`config.mk`:
```
export PLATFORM = asap7
export DESIGN_NAME = seg_scan_ctrl
export DESIGN_NICKNAME = d
export VERILOG_FILES = /design/src/rtl/seg_pkg.sv /design/src/rtl/hex_to_seg.sv /design/src/rtl/seg_scan_ctrl.sv
export SDC_FILE = /design/constraint.sdc
export NUM_CORES = 1
export LEC_CHECK = 0
export BUFFER_PORTS_ARGS = -buffer_cell BUFx2_ASAP7_75t_R
export CAP_MARGIN = 15
export CELL_PAD_IN_SITES_DETAIL_PLACEMENT = 1
export CELL_PAD_IN_SITES_GLOBAL_PLACEMENT = 1
export CORE_ASPECT_RATIO = 1.1
export CORE_MARGIN = 1
export CORE_UTILIZATION = 49
export CORNER = BC
export CTS_CLUSTER_SIZE = 10
export DETAILED_ROUTE_END_ITERATION = 10
export GPL_TIMING_DRIVEN = 0
export PLACE_DENSITY_LB_ADDON = 0.1
export SYNTH_ARGS = -nofsm -noshare
export SYNTH_HDL_FRONTEND = slang
export SYNTH_SLANG_ARGS = --single-unit
export TNS_END_PERCENT = 10
```
`constraint.sdc`:
```
# times in ps, capacitances in fF
create_clock -name clk -period 385 [get_ports clk]
set_clock_uncertainty 20 [all_clocks]
set_input_delay 38.5 -clock clk [delete_from_list [all_inputs] [get_ports clk]]
set_output_delay 38.5 -clock clk [all_outputs]
set_load 0.5 [all_outputs]
```
`src/rtl/seg_pkg.sv`:
```
// seg_pkg: shared scan FSM state type and active-low {a..g} pattern table indexed by hex value
package seg_pkg;
  typedef enum logic [1:0] {ST_OFF, ST_DEAD, ST_LIT} state_t;
  localparam logic [15:0][6:0] SEG_TBL = {
    7'h38, 7'h30, 7'h42, 7'h31, 7'h60, 7'h08, 7'h04, 7'h00,
    7'h0F, 7'h20, 7'h24, 7'h4C, 7'h06, 7'h12, 7'h4F, 7'h01
  };
endpackage

```
`src/rtl/hex_to_seg.sv`:
```
// hex_to_seg: combinational hex decode (i_nib 4-bit in, o_seg_n 7-bit active-low {a..g} out)
module hex_to_seg
  import seg_pkg::*;
(
  input  logic [3:0] i_nib,
  output logic [6:0] o_seg_n
);
  assign o_seg_n = SEG_TBL[i_nib];
endmodule

```
`src/rtl/seg_scan_ctrl.sv`:
```
// seg_scan_ctrl: multiplexed 7-seg scanner (clk, rst_n, enable, load_valid/data/blank in; load_ready, seg_n, an_n, frame_done out)
module seg_scan_ctrl
  import seg_pkg::*;
#(
  parameter int NUM_DIGITS   = 4,
  parameter int DWELL_CYCLES = 50000,
  parameter int DEAD_CYCLES  = 16
) (
  input  logic                    clk,
  input  logic                    rst_n,
  input  logic                    enable,
  input  logic                    load_valid,
  output logic                    load_ready,
  input  logic [4*NUM_DIGITS-1:0] load_data,
  input  logic [NUM_DIGITS-1:0]   load_blank,
  output logic [6:0]              seg_n,
  output logic [NUM_DIGITS-1:0]   an_n,
  output logic                    frame_done
);
  localparam int MAXC = DWELL_CYCLES > DEAD_CYCLES ? DWELL_CYCLES : DEAD_CYCLES;
  localparam int CW = $clog2(MAXC + 1);
  localparam int IW = NUM_DIGITS > 1 ? $clog2(NUM_DIGITS) : 1;
  localparam logic [CW-1:0] DWELL_LAST = CW'(DWELL_CYCLES - 1);
  localparam logic [CW-1:0] DEAD_LAST = CW'(DEAD_CYCLES - 1);
  localparam logic [IW-1:0] IDX_LAST = IW'(NUM_DIGITS - 1);
  state_t                  r_state, w_state_nx;
  logic [IW-1:0]           r_idx, w_idx_nx;
  logic [CW-1:0]           r_cnt, w_cnt_nx;
  logic [4*NUM_DIGITS-1:0] r_data, r_pdata, w_data_nx;
  logic [NUM_DIGITS-1:0]   r_blank, r_pblank, w_blank_nx, w_an_nx, r_an_n;
  logic                    r_full, r_ready, w_accept, w_xfer, w_boundary, w_full_nx;
  logic [3:0]              w_nib;
  logic [6:0]              w_dec, r_seg_n;

  assign w_boundary = enable && r_state == ST_LIT && r_idx == IDX_LAST && r_cnt == DWELL_LAST;
  assign w_accept   = load_valid && r_ready;
  assign w_xfer     = r_full && (w_boundary || r_state == ST_OFF);
  assign w_full_nx  = w_accept || (r_full && !w_xfer);
  assign w_data_nx  = w_xfer ? r_pdata : r_data;
  assign w_blank_nx = w_xfer ? r_pblank : r_blank;
  assign frame_done = w_boundary;
  assign load_ready = r_ready;
  assign seg_n      = r_seg_n;
  assign an_n       = r_an_n;

  always_ff @(posedge clk or negedge rst_n)
    if (!rst_n) begin
      r_state  <= ST_OFF;
      r_idx    <= '0;
      r_cnt    <= '0;
      r_data   <= '0;
      r_blank  <= '1;
      r_pdata  <= '0;
      r_pblank <= '1;
      r_full   <= 1'b0;
      r_ready  <= 1'b0;
      r_seg_n  <= '1;
      r_an_n   <= '1;
    end else begin
      r_state <= w_state_nx;
      r_idx   <= w_idx_nx;
      r_cnt   <= w_cnt_nx;
      r_data  <= w_data_nx;
      r_blank <= w_blank_nx;
      if (w_accept) begin
        r_pdata  <= load_data;
        r_pblank <= load_blank;
      end
      r_full  <= w_full_nx;
      r_ready <= !w_full_nx;
      r_seg_n <= w_state_nx == ST_LIT ? w_dec : '1;
      r_an_n  <= w_an_nx;
    end

  always_comb begin
    w_state_nx = r_state;
    w_idx_nx   = r_idx;
    w_cnt_nx   = r_cnt + CW'(1);
    if (!enable) begin
      w_state_nx = ST_OFF;
      w_idx_nx   = '0;
      w_cnt_nx   = '0;
    end else if (r_state == ST_OFF) begin
      w_state_nx = ST_DEAD;
      w_idx_nx   = '0;
      w_cnt_nx   = '0;
    end else if (r_state == ST_DEAD && r_cnt == DEAD_LAST) begin
      w_state_nx = ST_LIT;
      w_cnt_nx   = '0;
    end else if (r_state == ST_LIT && r_cnt == DWELL_LAST) begin
      w_state_nx = ST_DEAD;
      w_cnt_nx   = '0;
      w_idx_nx   = r_idx == IDX_LAST ? '0 : r_idx + IW'(1);
    end
  end

  // outputs are computed from next-state values so the registered pins line up with the state register
  always_comb begin
    w_nib   = '0;
    w_an_nx = '1;
    for (int k = 0; k < NUM_DIGITS; k++)
      if (IW'(k) == w_idx_nx) begin
        w_nib      = w_data_nx[4*k +: 4];
        w_an_nx[k] = !(w_state_nx == ST_LIT && !w_blank_nx[k]);
      end
  end

  hex_to_seg u_dec (.i_nib(w_nib), .o_seg_n(w_dec));
endmodule

```
Word-level counts from Yosys, hierarchy flattened
Memories as Yosys holds them, arrays and structs flattened.
Index checks and enable logic that the tools add are counted.
- $add $sub $neg: 2
- $lt $le $gt $ge: 1
- equality and inequality tests: 9
- muxes and demuxes: 25
- reductions and logical operators: 26
- operator list (kind ; count):
    $mux 16 ; 5
    $mux 4 ; 5
    $mux 2 ; 9
    $add 16x1->16 const B ; 1
    $eq 16x16->1 const B ; 1
    $eq 16x4->1 const B ; 1
    $mux 7 ; 2
    $logic_and 1x1->1 ; 12
    $logic_not 1->1 ; 10
    $eq 2x2->1 const B ; 3
    $lt 4x5->1 const B ; 1
    $eq 2x2->1 const A ; 2
    $logic_not 2->1 ; 2
    $mux 1 ; 4
    $add 2x1->2 const B ; 1
    $eq 1x2->1 const A ; 1
    $eq 2x1->1 const B ; 1
    $logic_or 1x1->1 ; 2
- register bits after elaboration: 73
- ROM bits: 112
- bits of input ports: 24
- output and inout bits: 13
- logic and storage cells: 75
- memories: 1
- memory list (memory ; depth ; width ; read ports ; clocked after Yosys merged registers in ; write ports ; RTL line ; source):
    (name not given) ; 16 ; 7 ; 1 ; 0 ; 0 ; hex_to_seg.sv:8 ; assign o_seg_n = SEG_TBL[i_nib];

Longest topological paths before layout
Gate-level depths: netlist of the first run.
- word-level depth: 14
- mapped depth: 13
- gate-level depth less buffers: 10

Hierarchy
From an unflattened synthesis of the first run, not the netlist that was laid out.
- cell total of the unflattened synthesis: 355
- area, all modules: 53.319 um2
- by module, submodules not included (module ; instances ; cells each ; area each (um2) ; seq. area each (um2)):
    seg_scan_ctrl ; 1 ; 323 ; 50.155 ; 27.673
    hex_to_seg ; 1 ; 32 ; 3.164 ; 0.000

Least setup slack after synthesis of the first run
OpenSTA, ideal clock, no wires.
- path type: reg2reg
- start: register r_cnt[1]
- end: register r_seg_n[6], in the netlist seg_n[6]
- setup time: 14.8 ps
- arrival: 318.8 ps
- data required time: 350.2 ps
- slack: 31.5 ps
- stages on the path, launching flop included: 13
- buffers on the path: 2
- clock period less this slack: 353.5 ps
- path through: DFFASRHQNx1 > OR4x2 > OR5x1 > BUFx3 > OA21x2 > OR3x2 > INVx5 > AND2x2 > AOI221x1 > BUFx6f > NAND3x1 > AO31x2 > AND3x2
- cells in the longest elaborated chain, start to end: 14
- RTL lines (item ; RTL line ; source):
    start, declared ; seg_scan_ctrl.sv:28 ; logic [CW-1:0] r_cnt, w_cnt_nx;
    start signal, assigned ; seg_scan_ctrl.sv:62 ; r_cnt <= w_cnt_nx;
    $eq 16x16->1 ; seg_scan_ctrl.sv:90 ; end else if (r_state == ST_LIT && r_cnt == DWELL_LAST) begin
    $logic_and 1x1->1 ; seg_scan_ctrl.sv:90 ;
    $mux 2 ; seg_scan_ctrl.sv:90 ;
    $mux 2 (*) ; seg_scan_ctrl.sv:87 ; end else if (r_state == ST_DEAD && r_cnt == DEAD_LAST) begin
    $mux 2 (*) ; seg_scan_ctrl.sv:83 ; end else if (r_state == ST_OFF) begin
    $mux 2 (*) ; seg_scan_ctrl.sv:79 ; if (!enable) begin
    via w_idx_nx[1] ; seg_scan_ctrl.sv:27 ; logic [IW-1:0] r_idx, w_idx_nx;
    $logic_not 2->1 ; seg_scan_ctrl.sv:102 ; if (IW'(k) == w_idx_nx) begin
    $mux 4 (3 in series) ; seg_scan_ctrl.sv:102 ;
    $mux 4 (*) ; seg_scan_ctrl.sv:102 ;
    $mem_v2 16x7 (*) ; -- ;
    $mux 7 (not written as such) (*) ; hex_to_seg.sv:8 ;
    $mux 7 (*) ; seg_scan_ctrl.sv:71 ; r_seg_n <= w_state_nx == ST_LIT ? w_dec : '1;
    end signal, assigned ; seg_scan_ctrl.sv:71 ;
    end, declared ; seg_scan_ctrl.sv:33 ; logic [6:0] w_dec, r_seg_n;
Mark *: on every way through the listed nets, which the timed path passes. The rest lies on a longest branch. The select of a mux whose other input is x is not followed.
A chain may end at the register's enable or synchronous reset.

Worst setup path in the final report of the first run
- start: register r_cnt[0]
- end: register r_seg_n[5], in the netlist seg_n[5]
- cells in the longest elaborated chain, start to end: 14
- RTL lines (item ; RTL line):
    $eq 16x16->1 ; seg_scan_ctrl.sv:35, seg_scan_ctrl.sv:90
    $logic_and 1x1->1 ; seg_scan_ctrl.sv:90
    $mux 2 ; seg_scan_ctrl.sv:90
    $mux 2 ; seg_scan_ctrl.sv:87
    $mux 2 ; seg_scan_ctrl.sv:83
    $mux 2 ; seg_scan_ctrl.sv:79
    $logic_not 2->1 ; seg_scan_ctrl.sv:102
    $mux 4 (4 in series) ; seg_scan_ctrl.sv:102
    $mem_v2 16x7 ; --
    $mux 7 (not written as such) ; hex_to_seg.sv:8
    $mux 7 (*) ; seg_scan_ctrl.sv:71
Mark *: on every way between the ends. The rest lies on a longest branch, timed or not. The select of a mux whose other input is x is not followed.

==> summary.md, run 1 <==
| Metric | Value |
|---|---|
| Post-route cell area | `71.2 µm²` |
| Number of routed nets with antenna violations | `0` |
| Synth top area share | `48.5%` |
| Pint | `0.484 mW` |
| Top post-synthesis cells by area | `DFFASRHQNx1 (49%), AND3x1 (5.8%), AO21x1 (3.8%), NAND2x1 (3.5%), AND2x2 (3.4%)` |
| RD Place Congestion | `0.540` |
| Post-Place Worst Slack | `12.4 ps` |
| CTS Root Cell | `BUFx4` |
| Largest family of logic cells by synthesized area | `simple AND/OR/NAND/NOR gates` |
| Comb pwr share | `31.3%` |
| Critical Path AT | `390 ps` |
| Final min period | `376 ps` |
| Seq cells post-synth | `73` |
| CTS tree | `built` |
| Vias per std cell | `6.66` |
| Detailed Routing Iterations Pass 1 | `2` |
| CTS H-tree depth | `3` |
| Total gr overflow | `0` |
| Remaining DRCs | `0` |
| Layout cell share with drive strength beyond 1 | `35.7%` |
| Area fraction in compound gates after synthesis | `18.4%` |
| Pwr per Cell Area | `10500 nW/µm²` |
| Initial DRC count | `99` |
| Fraction of registers with async set or reset after synthesis | `100%` |
| Worst rel slew slack | `77.1%` |
| Ant diodes | `0` |
| Cell with the most instances after synthesis | `DFFASRHQNx1` |
| Hold path start | `enable` |
| P&R area growth vs syn | `24.9%` |
| CTS resizes | `0` |
| Starting density of the core | `50.5%` |
| Clock transition at path regs | `19 ps` |
| R2R setup slack | `9 ps` |
| Adder-Cell Fraction of Synth Area | `0%` |
| Slew @ Worst Pin | `73.3 ps` |
| Hold_ws | `2.16 ps` |
| IO Pins | `37` |
| Tcrit/Tclk final | `97.7%` |
| Hold Path End | `r_state[1]` |
| Syn_area_per_cell | `0.153 µm²` |
| Wirelength per Cell | `1.87 µm` |
| Die Footprint | `164 µm²` |
| Crit Path Class | `register to register` |
| Hold Crit Class | `primary input to register` |
| Detailed Route WL | `1170 µm` |
| Gate Count Post-Synth | `373` |
| Post-synth top flop | `DFFASRHQNx1` |
| Final worst setup slack | `8.71 ps` |
| Die Wd | `12.3 µm` |
| Xor-xnor portion of the synthesized cell area | `1.15%` |
| # port buffers | `35` |
| Max Freq | `2.66 GHz` |
| Setup TNS | `0 ps` |
| Area of the core | `113 µm²` |
| Seq pwr share | `42.4%` |
| Peak VDD IR | `0.00432 V` |
| LEAKAGE | `36.0 nW` |
| Clock Latency Late Sink | `49 ps` |
| Placed Area | `65.1 µm²` |
| First-pass GRT wire length | `1900 µm` |
| Pins Over Slew Limit | `0` |
| RSZ-0062 raised after global routing | `no` |
| Die H | `13.3 µm` |
| Layout Nets | `565` |
| Largest net degree at the start of global routing | `74` |
| Post-synth top area cell | `DFFASRHQNx1` |
| Worst Hold Depth | `4` |
| Clk sinks | `73` |
| Synth cell types | `46` |
| Post-DP HPWL | `817 µm` |
| Worst r2r dst | `seg_n[5]` |
| Clock buffer count from CTS | `9` |
| Max clock buf depth | `2` |
| Seq/Total Area, Yosys | `48.5%` |
| Via count | `4183` |
| Vias in the first global route | `3936` |
| Synth Cell Area | `57.0 µm²` |
| Req. time, crit path | `398 ps` |
| # rows | `41` |
| CP startpoint kind | `register` |
| YS warnings | `1` |
| Final setup violation count | `0` |
| Worst reg2reg path depth | `13` |
| Crit Path Max Fanout | `10` |
| Total GRT Usage | `8.96%` |
| Endpoints failing hold | `0` |
| Simple-Gate Fraction of Synth Area | `25.7%` |
| Status | `completed` |
| RR Startpoint | `r_cnt[0]` |
| Clock power share | `26.3%` |
| Max Cap Viol | `0` |
| Post-synth top cells | `DFFASRHQNx1 (73), AND3x1 (38), INVx1 (29)` |
| Net Sw Power | `0.262 mW` |
| CP endpoint kind | `register` |
| Switch share | `35.1%` |
[critical path, cell delays in order (launching register included)]
cell	delay (ps)
DFFASRHQNx1	45
BUFx6f	18
OR4x2	38
OR5x1	31
BUFx3	18
OA31x2	22
BUFx3	22
OA211x2	25
OR4x1	31
AND3x1	18
BUFx6f	16
NOR2x1	14
AO21x1	15
AO221x2	23
[logic make-up (layout without fill, tap and decap cells)]
kind of cell,after synthesis,count (layout)
AO/OA/AOI/OAI,87,87
buffers and inverters,53,154
flip-flops,73,73
other,1,73
XOR/XNOR,4,4
AND/OR/NAND/NOR,155,155
[timing repair]
action | 4_1_cts | 5_1_grt
endpoints found under the hold margin | 22 | 38
hold buffers | 41 | 2
setup buffers | 0 | 5
endpoints found under the setup margin | 0 | 3
[layer usage]
layer  global-route usage, %  up-vias  wire [µm]
M1                         -     1572          -
M2                      20.4     2357        442
M3                      18.3      219        601
M4                      1.94       35         90
M5                      3.30        0         39
M6                         0        0          0
M7                         0        -          0
[power by group through the flow]
stage	sequential [mW]	combinational (mW)	clock [mW]
after floorplan	0.318	0.189	0
after global placement	0.324	0.216	0
after detailed placement	0.324	0.219	0
after CTS	0.318	0.229	0.197
after global routing	0.319	0.245	0.206
final	0.317	0.234	0.196
[registers in the layout, indices dropped and copies added, names as in the netlist]
name and cells:
r_cnt 16, r_data 16, r_pdata 16, seg_n 7, an_n 4, r_blank 4
r_pblank 4, r_idx 2, r_state 2, load_ready 1, r_full 1
[metrics by stage]
stage                     util (%)  power (mW)  std cells
after floorplan                  -       0.507        445
after CTS                     61.9       0.744        619
after detailed placement      57.6       0.543        562
after global routing          63.0       0.770        628
after global placement        57.6       0.539        562
final                         63.0       0.746        628
[worst max path at each step]
stage / from / to
detailed placement: r_cnt[1] / seg_n[6]
global route: r_cnt[0] / seg_n[5]
finish: r_cnt[0] / seg_n[5]
global placement: r_cnt[1] / seg_n[0]
CTS: r_cnt[1] / seg_n[5]
floorplan: r_cnt[1] / seg_n[6]
[final cells by class]
type	instances	area, µm²
clock buffer	11	1.22
fill	824	41.8
tie	73	3.19
inverter	32	1.55
clock inverter	5	0.656
buffer	21	1.97
multi-input combinational	246	25.8
tap	82	2.39
timing repair buffer	85	6.77
sequential	73	27.7
[cell usage in the layout (no fill, tap or decap), types with 5 or more instances in the layout]
master,instances
AND3x1,38
AND2x2,22
INVx1,29
TIEHIx1,73
OA21x2,16
NAND2x1,23
OR3x1,12
AOI21x1,10
OAI21x1,11
DFFASRHQNx1,73
BUFx4,9
OR4x1,11
NOR2x1,19
OR2x2,5
BUFx2,90
AND4x1,5
AO21x1,25
BUFx3,9
Power figures use the tool's default switching activity.
==> run 2: changes to the inputs <==
==> constraint.sdc (replaced) <==
# times in ps, capacitances in fF
create_clock -name clk -period 385 [get_ports clk]
set_clock_uncertainty 20 [all_clocks]
set_input_delay 77 -clock clk [delete_from_list [all_inputs] [get_ports clk]]
set_output_delay 77 -clock clk [all_outputs]
set_load 0.5 [all_outputs]
==> run 2 against run 1 <==
Largest power group unchanged. Highest routed layer unchanged. Non-clock buffer count decreased by 43. Largest cell class unchanged. Worst hold slack improved by 13 ps. Register-to-register slack is essentially flat.
==> summary.md, run 2 (synthesis gave the netlist of run 1 again) <==
| Metric | Value |
|---|---|
| RR Startpoint | `r_cnt[0]` |
| Slew @ Worst Pin | `71.8 ps (-1.43 ps)` |
| Die Wd | `12.3 µm (unchanged)` |
| Max Cap Viol | `0 (unchanged)` |
| Placed Area | `65.1 µm² (unchanged)` |
| Starting density of the core | `50.5% (unchanged)` |
| Seq pwr share | `43.1% (+0.7 points)` |
| Die Footprint | `164 µm² (unchanged)` |
| Endpoints failing hold | `0 (unchanged)` |
| CTS Hold Bufs | `0 (-100%)` |
| Wirelength per Cell | `1.86 µm (-0.60%)` |
| Total GRT Usage | `8.40% (-0.55 points)` |
| CP endpoint kind | `register` |
| Final min period | `377 ps (+0.273 ps)` |
| Setup TNS | `0 ps (unchanged)` |
| Multi-input gate area | `25.8 µm² (unchanged)` |
| Post-DP HPWL | `817 µm (unchanged)` |
| Layout Nets | `522 (-7.6%)` |
| Filler cells | `798 (-3.2%)` |
| Total gr overflow | `0 (unchanged)` |
| Clock buffer count from CTS | `9 (unchanged)` |
| Pint | `0.477 mW (-1.5%)` |
| Critical Path AT | `390 ps (about the same)` |
| CTS H-tree depth | `3 (unchanged)` |
| Setup bufs post-CTS | `0 (unchanged)` |
| Hold Crit Class | `primary input to async pin` |
| Pwr per Cell Area | `10800 nW/µm² (+3.0%)` |
| Crit Path Class | `register to register` |
| Peak VDD IR | `0.00433 V (+0.33%)` |
| Max Freq | `2.66 GHz (about the same)` |
| CTS resizes | `0 (unchanged)` |
| WL M4 | `75 µm (-17%)` |
| Max clock buf depth | `2 (unchanged)` |
| Reg area | `27.7 µm² (unchanged)` |
| Tcrit/Tclk final | `97.8% (about the same)` |
| Commonest cells after routing, fill and taps aside | `DFFASRHQNx1 (73), TIEHIx1 (73), BUFx2 (47)` |
| Number of routed nets with antenna violations | `0 (unchanged)` |
| RSZ-0062 raised after global routing | `no` |
| Pins Over Slew Limit | `0 (unchanged)` |
| Area of the core | `113 µm² (unchanged)` |
| Final setup violation count | `0 (unchanged)` |
| Layout cell share with drive strength beyond 1 | `30.2% (-5.5 points)` |
| Clock transition at path regs | `19 ps (about the same)` |
| Largest net degree at the start of global routing | `74 (unchanged)` |
| Crit Path Max Fanout | `10 (unchanged)` |
| Via count | `3911 (-6.5%)` |
| Remaining DRCs | `0 (unchanged)` |
| Net Sw Power | `0.258 mW (-1.6%)` |
| Top Metal Used | `M5` |
| Req. time, crit path | `399 ps (about the same)` |
| First-pass GRT wire length | `1780 µm (-6.3%)` |
| CTS Root Cell | `BUFx4` |
| M3 routed WL | `535 µm (-11%)` |
| IO Pins | `37 (unchanged)` |
| Vias in the first global route | `3735 (-5.1%)` |
| Worst rel slew slack | `77.6% (+0.45 points)` |
| Wl on M2 | `437 µm (-1.1%)` |
| Switch share | `35.1% (about the same)` |
| CP startpoint kind | `register` |
| LEAKAGE | `34.1 nW (-5.3%)` |
| CP Launch Point | `r_cnt[0]` |
| Clock power share | `26.6% (+0.3 points)` |
| Vias per std cell | `6.69 (+0.37%)` |
| Largest registers | `r_cnt x16, r_data x16, r_pdata x16` |
| Worst reg2reg path depth | `13 (unchanged)` |
| Detailed Route WL | `1090 µm (-7.4%)` |
| CTS tree | `built` |
| Die H | `13.3 µm (unchanged)` |
| Detailed Routing Iterations Pass 1 | `4 (+2)` |
| Comb pwr share | `30.4% (-0.9 points)` |
| Initial DRC count | `135 (+36%)` |
| Status | `completed` |
| # rows | `41 (unchanged)` |
| Ant diodes | `0 (unchanged)` |
| # port buffers | `35 (unchanged)` |
| Clk sinks | `73 (unchanged)` |
| P&R area growth vs syn | `19.4%` |
| Clock Latency Late Sink | `48 ps (about the same)` |
| Post-route cell area | `68.1 µm² (-4.4%)` |
| RD Place Congestion | `0.540 (unchanged)` |
run 2: changes by cell type in the layout (fill, tap and decap cells not counted):
cell	delta
BUFx2	-43
run 2: power by group through the flow:
stage / Sequential [mW] / Clock (mW) / Combinational [mW]
2_1_floorplan: 0.318 / 0 / 0.189
3_3_place_gp: 0.324 / 0 / 0.216
5_1_grt: 0.319 / 0.207 / 0.234
3_5_place_dp: 0.324 / 0 / 0.219
4_1_cts: 0.318 / 0.197 / 0.219
6_report: 0.316 / 0.195 / 0.223
run 2: final cells by class:
class	instances	area share (%)
flip-flops and latches	73	40.7
multi-input cells	246	37.9
repair buffers	42	5.33
tie cells	73	4.69
well taps	82	3.51
plain buffers	21	2.89
inverters	32	2.27
clock buffers	11	1.80
clock inverters	5	0.964
run 2: worst max-delay path: stages, from the launching register on:
cell         delay [ps]
DFFASRHQNx1          45
BUFx6f               18
OR4x2                38
OR5x1                31
BUFx3                18
OA31x2               22
BUFx3                22
OA211x2              25
OR4x1                31
AND3x1               18
BUFx6f               16
NOR2x1               14
AO21x1               15
AO221x2              23
run 2: metal layers:
metal	GRT usage, %	vias up
M7	0	-
M6	0	0
M5	3.25	0
M4	1.72	32
M3	16.7	170
M2	19.7	2223
M1	-	1486
run 2: worst paths after layout:
path / slack (ps) / endpoint
max reg2reg: 8 / seg_n[5]
min reg2reg: 18 / r_blank[0]
min: 15 / r_cnt[11]
max in group asynchronous: 230 / seg_n[3]
max: 8 / seg_n[5]
min in group clk: 18 / r_blank[0]
run 2: through the flow:
stage	cells	util, %	power [mW]	worst slack, ps	hold slack (ps)
2_1_floorplan	445	-	0.507	31.5	16.4
3_3_place_gp	562	57.6	0.539	6.39	18.2
3_5_place_dp	562	57.6	0.543	3.18	18.6
4_1_cts	578	59.3	0.734	7.25	18.5
5_1_grt	585	60.3	0.759	0.582	12.9
6_report	585	60.3	0.735	8.44	15.0
==> run 3: changes to the inputs <==
GPL_TIMING_DRIVEN = unset   (was 0)
==> run 3 against run 2 <==
Non-clock buffer count shrank 14. Total power grew 1.4%. Final cell count shrank 2.4%. Critical path type unchanged.
==> summary.md, run 3 (synthesis gave the netlist of run 1 again) <==
| Metric | Value |
|---|---|
| Number of routed nets with antenna violations | `0 (unchanged)` |
| WL M4 | `87 µm (+16%)` |
| Crit Path Class | `register to register` |
| Worst Hold Depth | `1` |
| Clock buffer count from CTS | `9 (unchanged)` |
| Wl on M2 | `423 µm (-3.2%)` |
| Clk sinks | `73 (unchanged)` |
| Commonest cells after routing, fill and taps aside | `DFFASRHQNx1 (73), TIEHIx1 (73), AND3x1 (38), BUFx2 (38), INVx1 (29)` |
| Total GRT Usage | `8.63% (+0.23 points)` |
| Hold_ws | `18.8 ps (+3.82 ps)` |
| Die H | `13.3 µm (unchanged)` |
| Layout Nets | `508 (-2.7%)` |
| Critical Path AT | `389 ps (about the same)` |
| Max clock buf depth | `2 (unchanged)` |
| Detailed Route WL | `1120 µm (+3.4%)` |
| Pins Over Slew Limit | `0 (unchanged)` |
| Remaining DRCs | `0 (unchanged)` |
| # port buffers | `36 (+2.9%)` |
| Setup bufs post-CTS | `0 (unchanged)` |
| CP endpoint kind | `register` |
| CTS Hold Bufs | `0 (unchanged)` |
| Slew @ Worst Pin | `128 ps (+56.1 ps)` |
| Worst reg2reg path depth | `10 (-3)` |
| Max Freq | `2.66 GHz (+0.29%)` |
| Max Cap Viol | `0 (unchanged)` |
| CTS Root Cell | `BUFx4` |
| Initial DRC count | `150 (+11%)` |
| Pwr per Cell Area | `11200 nW/µm² (+4.1%)` |
| IO Pins | `37 (unchanged)` |
| Via count | `3955 (+1.1%)` |
| Post-route cell area | `66.3 µm² (-2.6%)` |
| Area of the core | `113 µm² (unchanged)` |
| Largest registers | `r_cnt x16, r_data x16, r_pdata x16` |
| Starting density of the core | `50.5% (unchanged)` |
| Status | `completed` |
| Peak VDD IR | `0.00500 V (+15%)` |
| M3 routed WL | `585 µm (+9.3%)` |
| Final Core Density | `58.7% (-1.6 points)` |
| Final setup violation count | `0 (unchanged)` |
| Vias per std cell | `6.93 (+3.6%)` |
| RD Place Congestion | `0.563 (+4.3%)` |
| Total gr overflow | `0 (unchanged)` |
| Tot Pwr | `0.745 mW (+1.4%)` |
| CTS H-tree depth | `3 (unchanged)` |
| Detailed Routing Iterations Pass 1 | `2 (-2)` |
| Non-Filler Instances | `571 (-2.4%)` |
| Final min period | `375 ps (-1.07 ps)` |
| Die Wd | `12.3 µm (unchanged)` |
| Vias in the first global route | `3777 (+1.1%)` |
| Hold Crit Class | `register to register` |
| First-pass GRT wire length | `1830 µm (+2.8%)` |
| # rows | `41 (unchanged)` |
| Worst rel slew slack | `60.0% (-18 points)` |
| Post-DP HPWL | `824 µm (+0.81%)` |
| Endpoints failing hold | `0 (unchanged)` |
| Ant diodes | `0 (unchanged)` |
| Final worst setup slack | `9.51 ps (+1.07 ps)` |
| CTS resizes | `0 (unchanged)` |
| Post-Place Worst Slack | `17.8 ps (+14.6 ps)` |
| CP startpoint kind | `register` |
| CTS tree | `built` |
| Clock Latency Late Sink | `47 ps (about the same)` |
| Layout cell share with drive strength beyond 1 | `28.2% (-2.0 points)` |
| Cell count after placement | `555 (-1.2%)` |
| Tcrit/Tclk final | `97.5% (-0.28 points)` |
| Crit Path Max Fanout | `10 (unchanged)` |
| P&R area growth vs syn | `16.3%` |
| Wirelength per Cell | `1.97 µm (+5.9%)` |
| Largest net degree at the start of global routing | `74 (unchanged)` |
| Clock transition at path regs | `17 ps (-2 ps)` |
| RSZ-0062 raised after global routing | `no` |
| Req. time, crit path | `399 ps (about the same)` |
| Placed Area | `64.4 µm² (-1.1%)` |
| Die Footprint | `164 µm² (unchanged)` |
| Setup TNS | `0 ps (unchanged)` |
| LEAKAGE | `32.3 nW (-5.2%)` |
-- run 3: power by group --
| group | internal (mW) | switching [mW] | leakage, nW | total [mW] |
|---|---|---|---|---|
| clock network | 0.116 | 0.0974 | 1.51 | 0.213 |
| logic | 0.0961 | 0.119 | 22.3 | 0.216 |
| registers | 0.288 | 0.0279 | 8.44 | 0.316 |
-- run 3: area by class of cell --
cell class	count	area (µm²)
timing repair buffer	49	3.82
multi-input combinational	246	25.8
fill	819	46.7
tap	82	2.39
inverter	32	1.55
tie	73	3.19
clock inverter	1	0.0729
sequential	73	27.7
clock buffer	15	1.82
-- run 3: final timing paths --
path / from / to / slack, ps
min reg2reg: r_blank[3] / r_blank[3] / 19
min: r_blank[3] / r_blank[3] / 19
max reg2reg: r_cnt[3] / seg_n[0] / 10
max: r_cnt[3] / seg_n[0] / 10
max in group asynchronous: rst_n / r_pblank[3] / 249
min in group asynchronous: rst_n / r_cnt[8] / 25
-- run 3: per-layer routing --
metal / track usage [%] / up-vias / share of wire (%)
M1: - / 1459 / -
M5: 2.40 / 0 / 2.4
M6: 0 / 0 / 0
M4: 2.28 / 28 / 7.7
M2: 19.6 / 2293 / 38
M3: 17.9 / 175 / 52
M7: 0 / - / 0
-- run 3: critical path, cell delays in order (launching register included) --
cell	delay, ps
DFFASRHQNx1	49
OR4x2	39
OR5x1	48
OR3x2	36
NAND3x2	26
INVx6	11
OR4x1	33
AND3x1	32
NOR2x1	22
AO21x1	19
AO211x2	20
